--- config.mk ---
export PLATFORM = asap7
export DESIGN_NAME = prog_branch_lut
export DESIGN_NICKNAME = d
export VERILOG_FILES = /design/src/rtl/prog_branch_lut.sv
export SDC_FILE = /design/constraint.sdc
export NUM_CORES = 1
export LEC_CHECK = 0
export ABC_CLOCK_PERIOD_IN_PS = 490
export BUFFER_PORTS_ARGS = -buffer_cell BUFx2_ASAP7_75t_R
export CAP_MARGIN = 15
export CORE_MARGIN = 1
export CORE_UTILIZATION = 30
export CORNER = WC
export DETAILED_ROUTE_END_ITERATION = 12
export PLACE_DENSITY = 0.55
export SYNTH_ARGS = -nofsm -noshare
export SYNTH_HDL_FRONTEND = slang
export SYNTH_SLANG_ARGS = --single-unit
--- constraint.sdc ---
# times in ps, capacitances in fF
create_clock -name Clk -period 490 [get_ports Clk]
set_input_delay 24.5 -clock Clk [delete_from_list [all_inputs] [get_ports Clk]]
set_output_delay 24.5 -clock Clk [all_outputs]
set_load 0.5 [all_outputs]
--- src/rtl/prog_branch_lut.sv ---
// prog_branch_lut: runtime-writable branch-offset / data-address lookup table.
// Each entry holds a DATA_W-bit offset and a valid bit. A registered read
// returns the entry extended to OUT_W bits (sign or zero), or DEFAULT_OUT on
// a miss (invalid entry or index >= ENTRIES).
//
// Ports:
//   Clk       clock, rising edge
//   Reset_n   asynchronous active-low reset
//   WrEn      write strobe; WrIdx/WrData give entry index and value
//   Clear     invalidates every entry (an in-range write on the same edge wins)
//   RdReq     read request; Index is the entry to look up
//   Out       extended lookup result, updated one cycle after RdReq
//   OutValid  one-cycle pulse following each RdReq
//   Hit       last read found a valid in-range entry
//   Count     number of valid entries
module prog_branch_lut #(
    parameter int unsigned       ENTRIES     = 16,
    parameter int unsigned       IDX_W       = 8,
    parameter int unsigned       DATA_W      = 10,
    parameter int unsigned       OUT_W       = 16,
    parameter int unsigned       SIGNED      = 1,
    parameter logic [OUT_W-1:0]  DEFAULT_OUT = OUT_W'(1),
    parameter int unsigned       CNT_W       = $clog2(ENTRIES + 1)
) (
    input  logic              Clk,
    input  logic              Reset_n,
    input  logic              WrEn,
    input  logic [IDX_W-1:0]  WrIdx,
    input  logic [DATA_W-1:0] WrData,
    input  logic              Clear,
    input  logic              RdReq,
    input  logic [IDX_W-1:0]  Index,
    output logic [OUT_W-1:0]  Out,
    output logic              OutValid,
    output logic              Hit,
    output logic [CNT_W-1:0]  Count
);

    localparam int unsigned AW = (ENTRIES > 1) ? $clog2(ENTRIES) : 1;

    logic [DATA_W-1:0] mem [ENTRIES];
    logic [ENTRIES-1:0] valid;

    logic              wr_ok;
    logic              rd_in_range;
    logic [AW-1:0]     wr_addr;
    logic [AW-1:0]     rd_addr;
    logic              rd_hit;
    logic [DATA_W-1:0] rd_data;
    logic [OUT_W-1:0]  rd_ext;
    logic [CNT_W-1:0]  count_d;

    // Address decode and range checks
    always_comb begin
        wr_ok       = WrEn && (32'(WrIdx) < ENTRIES);
        rd_in_range = 32'(Index) < ENTRIES;
        wr_addr     = AW'(WrIdx);
        rd_addr     = AW'(Index);
    end

    // Lookup sees the table as it will be after this edge's clear/write
    always_comb begin
        rd_hit  = 1'b0;
        rd_data = '0;
        if (wr_ok && (Index == WrIdx)) begin
            rd_hit  = 1'b1;
            rd_data = WrData;
        end else if (Clear) begin
            rd_hit  = 1'b0;
        end else if (rd_in_range && valid[rd_addr]) begin
            rd_hit  = 1'b1;
            rd_data = mem[rd_addr];
        end
    end

    // Extension to the adder width, or the miss value
    always_comb begin
        rd_ext = DEFAULT_OUT;
        if (rd_hit) begin
            if (SIGNED != 0) begin
                rd_ext = OUT_W'($signed(rd_data));
            end else begin
                rd_ext = OUT_W'(rd_data);
            end
        end
    end

    // Valid-entry count: clear restarts from zero, write may add one
    always_comb begin
        count_d = Count;
        if (Clear) begin
            count_d = wr_ok ? CNT_W'(1) : CNT_W'(0);
        end else if (wr_ok && !valid[wr_addr]) begin
            count_d = Count + CNT_W'(1);
        end
    end

    // Table storage and valid bits
    always_ff @(posedge Clk or negedge Reset_n) begin
        if (!Reset_n) begin
            valid <= '0;
            mem   <= '{default: '0};
            Count <= '0;
        end else begin
            if (Clear) begin
                valid <= '0;
            end
            if (wr_ok) begin
                mem[wr_addr]   <= WrData;
                valid[wr_addr] <= 1'b1;
            end
            Count <= count_d;
        end
    end

    // Registered read port; Out and Hit hold between requests
    always_ff @(posedge Clk or negedge Reset_n) begin
        if (!Reset_n) begin
            Out      <= DEFAULT_OUT;
            OutValid <= 1'b0;
            Hit      <= 1'b0;
        end else begin
            OutValid <= RdReq;
            if (RdReq) begin
                Out <= rd_ext;
                Hit <= rd_hit;
            end
        end
    end

endmodule

; Word-level counts from Yosys, hierarchy flattened
; Index checks and enable logic that the tools add are counted.
[op_classes]
n_addsub = 1
order_cmp = 8
eq_ne = 1
n_mux = 24
bitwise = 3
n_reduce_logical = 8
[op_table]
columns = cell, count
row1 = 160-bit bitwise mux, 1
row2 = 10-bit 2-to-1 mux, 6
row3 = 16-bit 2-to-1 mux, 3
row4 = 10-bit binary-select mux with 4-bit select, 1
row5 = 10-bit demux with 4-bit select, 1
row6 = 8-bit by 5-bit less-than comparator with 1-bit output (second input constant), 2
row7 = 16-bit bitwise OR, 1
row8 = 5-bit >= comparator (second input constant), 2
row9 = 4-bit by 5-bit less-than comparator with 1-bit output (second input constant), 2
row10 = 5-bit 2-to-1 mux, 2
row11 = 4-bit inverter with 5-bit output, 2
row12 = 1-bit binary-select mux with 4-bit select, 2
row13 = 8-bit == test, 1
row14 = 1-bit 2-to-1 mux, 7
row15 = 1-bit logical AND, 6
row16 = 5-bit by 1-bit adder with 5-bit output (second input constant), 1
row17 = 5-bit by 1-bit less-than comparator with 1-bit output (second input constant), 1
row18 = 1-bit demux with 4-bit select, 1
row19 = 4-bit by 1-bit >= comparator with 1-bit output (second input constant), 1
row20 = 2-bit nonzero test, 1
row21 = 1-bit logical NOT, 1
[word_totals]
regBits = 199
input_bits = 31
output_inout_bits = 23
word_cells = 66

; Depth between registers and ports, before layout
; Gate-level depths: netlist (run 1).
[logic_depth]
ltp_word = 8
depth_mapped = 10
ltp_nobuf = 6

; Least setup slack after synthesis (run 1)
; No wires, ideal clock.
[synth_timing]
path_type = input to register
start = in WrIdx[7]
end = reg mem[114] (netlist bit)
setup_ps = 34.1
t_arrival_ps = 376.1
required_time_ps = 455.9
path_slack_ps = 79.8
stages = 8
n_path_buf = 2
path_cell_list = OR4x1 -> OR2x2 -> BUFx6f -> OR3x1 -> OR3x1 -> BUFx6f -> NAND2x1 -> OA21x2
[synth_via]
elab_chain_cells = 2
[synth_rtl]
columns = item, line
row1 = from (decl), 28  ; input logic [IDX_W-1:0] WrIdx,
row2 = 8-bit by 5-bit less-than comparator with 1-bit output, 55  ; wr_ok = WrEn && (32'(WrIdx) < ENTRIES);
row3 = 1-bit logical AND, 55
row4 = "to (signal, indexed assignment)", 109  ; mem[wr_addr] <= WrData;
row5 = to (decl), 41  ; logic [DATA_W-1:0] mem [ENTRIES];
; No other way between the ends.
; A chain may end at the register's enable or synchronous reset.

; Final worst setup path (run 1)
[layout_timing]
start = reg valid[7]
end = reg Count[3]
[layout_via]
elab_chain_cells = 5
[layout_rtl]
columns = item, line
row1 = from (decl), 42  ; logic [ENTRIES-1:0] valid;
row2 = from (signal assigned), 101  ; valid <= '0;
row3 = from (signal assigned), 106  ; valid <= '0;
row4 = "from (signal, indexed assignment)", 110  ; valid[wr_addr] <= 1'b1;
row5 = 1-bit binary-select mux with 4-bit select, 93  ; end else if (wr_ok && !valid[wr_addr]) begin
row6 = 1-bit 2-to-1 mux (implied by the code), 93
row7 = 1-bit logical NOT, 93
row8 = 1-bit logical AND, 93
row9 = 2-bit nonzero test (no line), -
row10 = to (signal assigned), 112  ; Count <= count_d;
row11 = to (decl), 36  ; output logic [CNT_W-1:0] Count
; No other way between the ends. The select of a mux whose other input is x is not followed.

==> run_results.csv, run 1 <==
group,metric,value,unit
yosys,postSynthCellCount,1103,
pwr,switching_share,28.0,%
yosys,synthesized_area_fraction_occupied_by_xor_and_xnor_cells,0.729,%
yosys,synthAdderAreaFrac,0,%
yosys,synth_seq_area_share,47.5,%
floorplan,num_io_pins,54,
final_layout,antenna_cells,0,
place,post-dp-hpwl,2.42,mm
clocking,cts_buffers,17,
worst_setup_path,path_delay_family,"compound AO/OA/AOI/OAI gates",
status,run_status,"completed",
final_layout,fin_area,175,um^2
worst_setup_path,worst_r2r_endpoint,"Count[3]",
place,place.gp.congestion,0.557,
clocking,worst_setup_hold_path_clk_slew,22,ps
floorplan,fp.dieArea,608,um^2
worst_setup_path,regToRegSetupSlack,66,ps
clocking,cts-root-buf,"BUFx8_ASAP7_75t_R",
min_path,worst_hold_path.endpoint,"valid[4]",
global_routing,grt_first_pass_wirelength,5.53,mm
sta,fmaxAchievable,2360,MHz
routing,route.final.wire_length,3.65,mm
sta,layout_worst_path_cycle_share,86.5,%
final_layout,final_net_count,1355,
worst_setup_path,crit_path_max_incr_delay,112,ps
sta,final_period_minus_worst_setup_slack,424,ps
pwr,report.power.total,832,uW
yosys,synth_cell_type_count,29,
pwr,peakVddDrop,0.00347,V
routing,vias,10791,
final_layout,synthToLayoutAreaGrowth,13.9,%
worst_setup_path,critical_path_class,"register to register",
worst_setup_path,worstPathMaxFanout,6,
routing,drt_drc_violations_left,0,
min_path,worst_hold_path.num_cells,4,
clocking,sinks_on_clock_net,193,
pwr,clock_power_share,43.5,%
routing,number_of_drc_violations_after_detailed_routing_iteration_0,343,
pwr,p_comb_share,15.3,%
pwr,power.share.sequential,41.1,%
worst_setup_path,worst_ep_arrival_time,505,ps
worst_setup_path,worst-r2r-cell-count,6,
yosys,synthesized_flop_and_latch_total,193,
sta,timing.clock.skew,11.9,ps
clocking,post_cts_hold_buffer_count,22,
floorplan,row_count,83,
clocking,postCtsSetupBuffers,0,
final_layout,most-common-layout-cells,"193 x DFFASRHQNx1_ASAP7_75t_R, 193 x TIEHIx1_ASAP7_75t_R, 158 x NAND2x1_ASAP7_75t_R",
routing,ant_nets,0,
sta,timing_max_transition_violations_final,0,
worst_setup_path,cp_slowest_cell,"DFFASRHQNx1_ASAP7_75t_R",
clocking,tritoncts,"built",
pwr,power_per_cell_area,4750,mW/mm^2
clocking,clockBufferDepth,2,
sta,hold_slack,7.82,ps
worst_setup_path,required_time_of_the_critical_path,571,ps
routing,wl_per_cell,2.43,um
sta,finalHoldViolations,0,
yosys,synthSimpleGateAreaFrac,18.9,%
yosys,syn_area_per_cell,0.140,um^2
run,max_cap_viols,0,
floorplan,fp.coreArea,506,um^2
sta,headroom_to_the_max_slew_limit,35.8,%
sta,tightestPinTransition,205,ps
floorplan,die_x,24.6,um
min_path,holdCritPathClass,"primary input to register",
place,placedInstanceArea,167,um^2
place,port-buffer-count,53,
worst_setup_path,crit_chain,"NAND2x1, OA211x2, OAI21x1, AO21x1, AND5x1, OA21x2",
floorplan,initial_core_util,30.4,%
clocking,clock_latency,120,ps
sta,grt_setup_unrepaired,"no",
pwr,internal_power,598,uW
global_routing,gr-usage-all-layers,7.27,%
global_routing,grt_overflow,0,
yosys,ys.warnings.count,1,
clocking,h-tree-depth,4,
routing,avgViaCountPerCell,7.18,
global_routing,grt_pass1_vias,9448,
min_path,hp-start,"WrIdx[0]",
pwr,cellLeakagePower,1780,nW
final_layout,final_core_utilization,34.7,%
yosys,netlist_area,154,um^2
final_layout,final_layout_size_suffix_gt1_share,28.9,%
worst_setup_path,critical_path_buf_inv_count,0,
yosys,synth_compound_area_share,24.2,%
sta,finalSetupViolations,0,
floorplan,chipHeight,24.6,um
worst_setup_path,rr_startpoint,"valid[7]",
sta,setup_total_negative_slack,0,ps
worst_setup_path,critPathCaptureType,"register",
yosys,synth_comb_area_leader,"compound AO/OA/AOI/OAI gates",
routing,drt_pass1_iterations,4,
worst_setup_path,setup.worst_path.start_class,"register",
pwr,p_sw,233,uW
global_routing,grt_start_max_net_pins,73,
==> worst register-to-register path, stage by stage, from the launching register on <==
cell,delay (ps)
DFFASRHQNx1_ASAP7_75t_R,112
NAND2x1_ASAP7_75t_R,23
OA211x2_ASAP7_75t_R,58
OAI21x1_ASAP7_75t_R,26
AO21x1_ASAP7_75t_R,65
AND5x1_ASAP7_75t_R,73
OA21x2_ASAP7_75t_R,33
==> power groups by stage <==
| stage | sequential (mW) | clock (mW) | combinational, mW |
|---|---|---|---|
| 6_report | 0.342 | 0.362 | 0.128 |
| 5_1_grt | 0.344 | 0.379 | 0.135 |
| 4_1_cts | 0.342 | 0.367 | 0.128 |
| 3_5_place_dp | 0.348 | 0 | 0.124 |
| 3_3_place_gp | 0.348 | 0 | 0.124 |
| 2_1_floorplan | 0.347 | 0 | 0.101 |
==> cells by family after synthesis <==
| group | Yosys count |
|---|---|
| DFF | 193 |
| and+or+nand+nor | 325 |
| xor gates and xnor gates | 7 |
| AOI/OAI and AO/OA | 359 |
| buffers and inverters | 218 |
| other | 1 |
==> through the flow <==
stage,setup slack (ps),instances
floorplan,79.8,1295
global placement,41.6,1449
detailed placement,38.5,1449
CTS,68.3,1502
global route,56.6,1502
finish,66.0,1502
==> cells in the mapped netlist <==
cell type,instances,area [um^2]
AND5x1_ASAP7_75t_R,2,0.233
NOR2x1_ASAP7_75t_R,96,8.40
OAI21x1_ASAP7_75t_R,10,1.17
OA211x2_ASAP7_75t_R,88,10.3
OR5x1_ASAP7_75t_R,12,1.40
OR4x1_ASAP7_75t_R,8,0.816
XOR2x2_ASAP7_75t_R,7,1.12
OA21x2_ASAP7_75t_R,119,12.1
BUFx3_ASAP7_75t_R,14,1.22
NOR3x1_ASAP7_75t_R,2,0.321
OA31x2_ASAP7_75t_R,2,0.437
DFFASRHQNx1_ASAP7_75t_R,193,73.2
AND2x2_ASAP7_75t_R,10,0.875
AOI22x1_ASAP7_75t_R,1,0.146
BUFx4f_ASAP7_75t_R,4,0.467
TIEHIx1_ASAP7_75t_R,1,0.0437
BUFx6f_ASAP7_75t_R,4,0.583
BUFx2_ASAP7_75t_R,80,5.83
AOI21x1_ASAP7_75t_R,4,0.467
AND3x1_ASAP7_75t_R,12,1.05
OR3x1_ASAP7_75t_R,12,1.05
AO21x1_ASAP7_75t_R,119,10.4
OR2x2_ASAP7_75t_R,13,1.14
AO31x2_ASAP7_75t_R,3,0.700
AO221x1_ASAP7_75t_R,1,0.146
AO32x1_ASAP7_75t_R,12,1.40
INVx2_ASAP7_75t_R,1,0.0583
INVx1_ASAP7_75t_R,115,5.03
NAND2x1_ASAP7_75t_R,158,13.8
==> worst max path at each step <==
stage              start       end  slack, ps  depth (start not counted)
2_1_floorplan   WrIdx[7]  mem[114]         80                          8
3_3_place_gp    WrIdx[6]  mem[116]         42                          8
3_5_place_dp    WrIdx[6]  mem[112]         39                          8
4_1_cts        valid[15]  Count[3]         68                          6
5_1_grt         valid[7]  Count[3]         57                          6
6_report        valid[7]  Count[3]         66                          6
==> layout make-up <==
cell class,instances,area (um^2)
clock buffers,21,5.93
clock inverters,10,1.14
fillers,2401,330
inverters,116,5.09
multi-input cells,691,67.5
flip-flops and latches,193,73.2
well taps,166,4.84
tie cells,193,8.44
repair buffers,112,9.26
==> state kept, by name, indices dropped and copies added, names as in the netlist <==
signal    flops
valid        16
Out          10
Hit           1
Count         5
OutValid      1
mem         160
==> metal layers <==
metal,vias up,routed length [um],global-route usage [%]
M7,-,0,0
M3,548,1740,14.2
M1,3912,-,-
M6,0,0,0
M4,63,345,1.63
M5,0,70,1.64
M2,6268,1490,18.1
Power figures use the tool's default switching activity.
==> run 2, diff against run 1 <==
--- a/config.mk
+++ b/config.mk
@@ -9,10 +9,10 @@
 export BUFFER_PORTS_ARGS = -buffer_cell BUFx2_ASAP7_75t_R
 export CAP_MARGIN = 15
 export CORE_MARGIN = 1
-export CORE_UTILIZATION = 30
+export CORE_UTILIZATION = 35
 export CORNER = WC
 export DETAILED_ROUTE_END_ITERATION = 12
-export PLACE_DENSITY = 0.55
+export PLACE_DENSITY = 0.61
 export SYNTH_ARGS = -nofsm -noshare
 export SYNTH_HDL_FRONTEND = slang
 export SYNTH_SLANG_ARGS = --single-unit
==> run_results.csv, run 2 (same netlist as run 1, synthesis figures left out) <==
group,metric,value,unit
final_layout,most-common-layout-cells,"193 x DFFASRHQNx1_ASAP7_75t_R, 193 x TIEHIx1_ASAP7_75t_R, 158 x NAND2x1_ASAP7_75t_R",
clocking,cts_buffers,17,
sta,fmaxAchievable,2330,MHz
sta,grt_setup_unrepaired,"no",
floorplan,fp.coreArea,434,um^2
pwr,cellLeakagePower,1740,nW
clocking,sinks_on_clock_net,193,
routing,number_of_drc_violations_after_detailed_routing_iteration_0,224,
final_layout,biggestRegsByFlops,"mem x160, valid x16, Out x10",
place,port-buffer-count,53,
floorplan,die_x,23.0,um
place,post-dp-hpwl,2.22,mm
clocking,cts-root-buf,"BUFx4_ASAP7_75t_R",
pwr,power_per_cell_area,4200,mW/mm^2
worst_setup_path,worst-r2r-cell-count,6,
final_layout,largest_register,"mem",
final_layout,synthToLayoutAreaGrowth,12.9,%
worst_setup_path,worst_ep_arrival_time,525,ps
floorplan,fp.dieArea,528,um^2
place,dp_worst_setup_slack,32.6,ps
floorplan,row_count,77,
global_routing,grt_overflow,0,
worst_setup_path,worst_r2r_endpoint,"Count[3]",
worst_setup_path,crit_path_start,"valid[15]",
final_layout,max_ffs_per_register,160,
routing,drt_pass1_iterations,4,
clocking,h-tree-depth,4,
final_layout,final_layout_size_suffix_gt1_share,29.7,%
status,run_status,"completed",
sta,final_critical_path_setup_slack,60.4,ps
final_layout,final_net_count,1375,
min_path,holdCritPathClass,"primary input to register",
pwr,peakVddDrop,0.00210,V
final_layout,antenna_cells,0,
worst_setup_path,setup.worst_path.start_class,"register",
run,max_cap_viols,0,
min_path,worst_hold_path.num_cells,4,
worst_setup_path,regToRegSetupSlack,60,ps
min_path,hp-start,"WrData[4]",
sta,final_period_minus_worst_setup_slack,430,ps
worst_setup_path,rr_startpoint,"valid[15]",
sta,setup_total_negative_slack,0,ps
floorplan,num_io_pins,54,
global_routing,grt_pass1_vias,9506,
global_routing,gr-usage-all-layers,7.87,%
routing,wl_per_cell,2.30,um
sta,tightestPinTransition,173,ps
pwr,p_comb_share,17.8,%
pwr,p_sw,206,uW
sta,layout_worst_path_cycle_share,87.7,%
routing,drt_drc_violations_left,0,
clocking,clockBufferDepth,2,
floorplan,chipHeight,23.0,um
worst_setup_path,critical_path_class,"register to register",
routing,avgViaCountPerCell,7.24,
clocking,worst_setup_hold_path_clk_slew,25,ps
sta,finalHoldViolations,0,
routing,vias,10895,
global_routing,grt_first_pass_wirelength,5.28,mm
pwr,power.share.sequential,46.8,%
clocking,tritoncts,"built",
pwr,internal_power,522,uW
sta,headroom_to_the_max_slew_limit,45.9,%
final_layout,number_of_fillers_in_the_final_layout,2143,
pwr,switching_share,28.2,%
routing,route.final.wire_length,3.46,mm
routing,ant_nets,0,
place,place.gp.congestion,0.574,
global_routing,grt_start_max_net_pins,72,
min_path,worst_hold_path.endpoint,"Out[4]",
worst_setup_path,required_time_of_the_critical_path,586,ps
floorplan,initial_core_util,35.4,%
clocking,clock_latency,128,ps
worst_setup_path,worstPathMaxFanout,6,
sta,finalSetupViolations,0,
pwr,clock_power_share,35.4,%
sta,timing_max_transition_violations_final,0,
worst_setup_path,critPathCaptureType,"register",
sta,timing.clock.skew,8.40,ps
==> run 2: through the flow <==
stage	cells	hold WS, ps	util [%]	instance area (um^2)	total power, mW
floorplan	1295	-18.3	-	162	0.448
global placement	1431	41.3	38.2	166	0.471
detailed placement	1431	42.0	38.2	166	0.471
CTS	1504	0.110	40.0	174	0.734
global route	1505	0.278	40.0	174	0.754
finish	1505	6.95	40.0	174	0.730
==> run 2: how the worst max path moves through the flow <==
stage / endpoint / slack [ps]
floorplan: mem[114] / 80
global route: Count[3] / 51
detailed placement: Out[8] / 33
finish: Count[3] / 60
global placement: Out[8] / 36
CTS: Count[3] / 63
==> run 2: layout make-up <==
type	instances	area [um^2]	share of cell area, %
clock buffer	21	3.97	2.28
clock inverter	5	0.423	0.243
inverter	116	5.09	2.93
multi-input combinational	691	67.5	38.8
sequential	193	73.2	42.1
tap	154	4.49	2.58
tie	193	8.44	4.86
timing repair buffer	132	10.7	6.16
==> run 2: power by group through the flow <==
stage / logic, mW / registers, mW / clock network, mW
final: 0.130 / 0.341 / 0.259
after global routing: 0.137 / 0.343 / 0.274
after CTS: 0.129 / 0.342 / 0.263
after detailed placement: 0.123 / 0.348 / 0
after global placement: 0.122 / 0.348 / 0
after floorplan: 0.101 / 0.347 / 0
==> run 2: what timing repair did <==
action / CTS / global route
setup buffers: 0 / 0
hold endpoints to repair: 252 / 1
hold buffers: 47 / 1
==> run 2: routing by layer <==
layer  global-route usage, %  up-vias  wire [um]
M6                         0        0          0
M5                      1.47        0         53
M7                         0        -          0
M3                      15.0      583       1620
M4                      1.45       46        312
M1                         -     3947          -
M2                      20.7     6319       1470
==> run 2: critical path, cell delays in order (launching register included) <==
cell and delay (ps):
DFFASRHQNx1_ASAP7_75t_R 102, NAND2x1_ASAP7_75t_R 19, OA211x2_ASAP7_75t_R 59, OA211x2_ASAP7_75t_R 57, NOR3x1_ASAP7_75t_R 54, AND5x1_ASAP7_75t_R 72, OA21x2_ASAP7_75t_R 34
==> run 3, diff against run 2 <==
--- a/config.mk
+++ b/config.mk
@@ -9,10 +9,10 @@
 export BUFFER_PORTS_ARGS = -buffer_cell BUFx2_ASAP7_75t_R
 export CAP_MARGIN = 15
 export CORE_MARGIN = 1
-export CORE_UTILIZATION = 35
+export CORE_UTILIZATION = 56
 export CORNER = WC
 export DETAILED_ROUTE_END_ITERATION = 12
-export PLACE_DENSITY = 0.61
+export PLACE_DENSITY = 0.84
 export SYNTH_ARGS = -nofsm -noshare
 export SYNTH_HDL_FRONTEND = slang
 export SYNTH_SLANG_ARGS = --single-unit
==> constraint.sdc (replaced) <==
# times in ps, capacitances in fF
create_clock -name Clk -period 490 [get_ports Clk]
set_input_delay 73.5 -clock Clk [delete_from_list [all_inputs] [get_ports Clk]]
set_output_delay 73.5 -clock Clk [all_outputs]
set_load 0.5 [all_outputs]
==> run_results.csv, run 3 (same netlist as run 1, synthesis figures left out) <==
group,metric,value,unit
status,run_status,"completed",
final_layout,biggestRegsByFlops,"mem x160, valid x16, Out x10",
floorplan,num_io_pins,54,
sta,headroom_to_the_max_slew_limit,48.1,%
pwr,p_sw,221,uW
clocking,postCtsSetupBuffers,0,
sta,finalHoldViolations,0,
pwr,internal_power,528,uW
global_routing,grt_first_pass_wirelength,5.13,mm
routing,wl_per_cell,2.24,um
pwr,report.power.total,750,uW
routing,drt_drc_violations_left,0,
final_layout,final_net_count,1355,
clocking,worst_setup_hold_path_clk_slew,29,ps
worst_setup_path,required_time_of_the_critical_path,585,ps
floorplan,die_x,18.6,um
pwr,switching_share,29.4,%
global_routing,gr-usage-all-layers,11.7,%
final_layout,seqCellArea,73.2,um^2
sta,fmaxAchievable,2350,MHz
final_layout,multi_input_comb_area,67.5,um^2
clocking,cts_buffers,17,
sta,setup_total_negative_slack,0,ps
min_path,holdCritPathClass,"primary input to async pin",
global_routing,grt_pass1_vias,9688,
global_routing,grt_overflow,0,
routing,ant_nets,0,
pwr,power.share.sequential,45.6,%
sta,grt_setup_unrepaired,"no",
sta,timing.clock.skew,9.46,ps
sta,tightestPinTransition,166,ps
pwr,p_comb_share,16.8,%
pwr,clock_power_share,37.6,%
sta,final_period_minus_worst_setup_slack,426,ps
final_layout,number_of_fillers_in_the_final_layout,1349,
clocking,clockBufferDepth,2,
final_layout,final_layout_size_suffix_gt1_share,28.9,%
pwr,cellLeakagePower,1770,nW
floorplan,chipHeight,18.6,um
routing,number_of_drc_violations_after_detailed_routing_iteration_0,405,
place,port-buffer-count,53,
routing,route.final.wire_length,3.26,mm
clocking,tritoncts,"built",
worst_setup_path,critPathCaptureType,"register",
sta,layout_worst_path_cycle_share,87.0,%
run,max_cap_viols,0,
place,post-dp-hpwl,2.25,mm
worst_setup_path,worst_ep_arrival_time,521,ps
floorplan,fp.coreArea,272,um^2
clocking,clock_latency,128,ps
place,place.gp.congestion,0.596,
final_layout,max_ffs_per_register,160,
routing,vias,10906,
clocking,cts_resized,0,
floorplan,row_count,61,
global_routing,grt_start_max_net_pins,62,
final_layout,largest_register,"mem",
floorplan,fp.dieArea,345,um^2
floorplan,initial_core_util,56.6,%
pwr,power_per_cell_area,4340,mW/mm^2
clocking,cts-root-buf,"BUFx4_ASAP7_75t_R",
routing,drt_pass1_iterations,4,
sta,finalSetupViolations,0,
worst_setup_path,worst-r2r-cell-count,7,
pwr,peakVddDrop,0.00292,V
routing,avgViaCountPerCell,7.47,
clocking,h-tree-depth,4,
clocking,post_cts_hold_buffer_count,5,
final_layout,antenna_cells,0,
final_layout,most-common-layout-cells,"193 x DFFASRHQNx1_ASAP7_75t_R, 193 x TIEHIx1_ASAP7_75t_R, 158 x NAND2x1_ASAP7_75t_R",
worst_setup_path,worstPathMaxFanout,5,
worst_setup_path,setup.worst_path.start_class,"register",
clocking,sinks_on_clock_net,193,
worst_setup_path,critical_path_class,"register to register",
final_layout,synthToLayoutAreaGrowth,12.3,%
sta,timing_max_transition_violations_final,0,
run 3: cell types whose count changed in the layout (fill, tap and decap cells not counted), moves of 3 or more:
cell	before	now
BUFx2_ASAP7_75t_R	109	86
BUFx6f_ASAP7_75t_R	6	13
BUFx3_ASAP7_75t_R	11	8
BUFx8_ASAP7_75t_R	6	3
INVx6_ASAP7_75t_R	0	3
run 3: power groups by stage:
| stage | Clock, mW | Combinational, mW | Sequential, mW |
|---|---|---|---|
| 3_3_place_gp | 0 | 0.122 | 0.349 |
| 6_report | 0.282 | 0.126 | 0.342 |
| 4_1_cts | 0.284 | 0.125 | 0.342 |
| 2_1_floorplan | 0 | 0.101 | 0.347 |
| 3_5_place_dp | 0 | 0.124 | 0.349 |
| 5_1_grt | 0.295 | 0.132 | 0.343 |
run 3: layer usage:
metal | global-route usage [%] | share of wire [%] | vias to the layer above | routed length, um
M4 | 2.66 | 15 | 75 | 491
M2 | 28.3 | 33 | 6014 | 1070
M7 | 0 | 0 | - | 0
M1 | - | - | 3913 | -
M5 | 2.39 | 2.1 | 0 | 68
M6 | 0 | 0 | 0 | 0
M3 | 24.0 | 50 | 904 | 1630
run 3: final timing paths:
check | startpoint | slack [ps] | to
max | valid[3] | 64 | Count[1]
min | Reset_n | 7 | Out[14]
max reg2reg | valid[3] | 64 | Count[1]
min reg2reg | valid[0] | 94 | valid[0]
max in group asynchronous | Reset_n | 324 | mem[49]
min in group Clk | RdReq | 9 | OutValid
run 3: critical path: stages (launching register included):
cell and delay [ps]:
DFFASRHQNx1_ASAP7_75t_R 114, NAND2x1_ASAP7_75t_R 21, OA211x2_ASAP7_75t_R 55, OAI21x1_ASAP7_75t_R 26, AO21x1_ASAP7_75t_R 60, BUFx2_ASAP7_75t_R 46, AO31x2_ASAP7_75t_R 32, AND3x1_ASAP7_75t_R 36
run 3: through the flow:
stage | cells | instance area (um^2) | setup WS (ps) | utilization [%] | hold slack [ps]
after floorplan | 1295 | 162 | 30.8 | - | 30.7
after global placement | 1422 | 167 | 14.8 | 61.3 | 90.9
after detailed placement | 1422 | 167 | 11.3 | 61.3 | 91.0
after CTS | 1459 | 173 | 70.2 | 63.5 | 6.60
after global routing | 1459 | 173 | 58.9 | 63.5 | 3.04
final | 1459 | 173 | 63.9 | 63.5 | 7.37
run 3: area by class of cell:
| class | count | share of cell area (%) |
|---|---|---|
| Sequential cell | 193 | 42.3 |
| Multi-Input combinational cell | 691 | 39.1 |
| Timing Repair Buffer | 112 | 5.53 |
| Tie cell | 193 | 4.88 |
| Inverter | 116 | 2.94 |
| Clock buffer | 20 | 2.29 |
| Tap cell | 122 | 2.06 |
| Clock inverter | 12 | 0.919 |
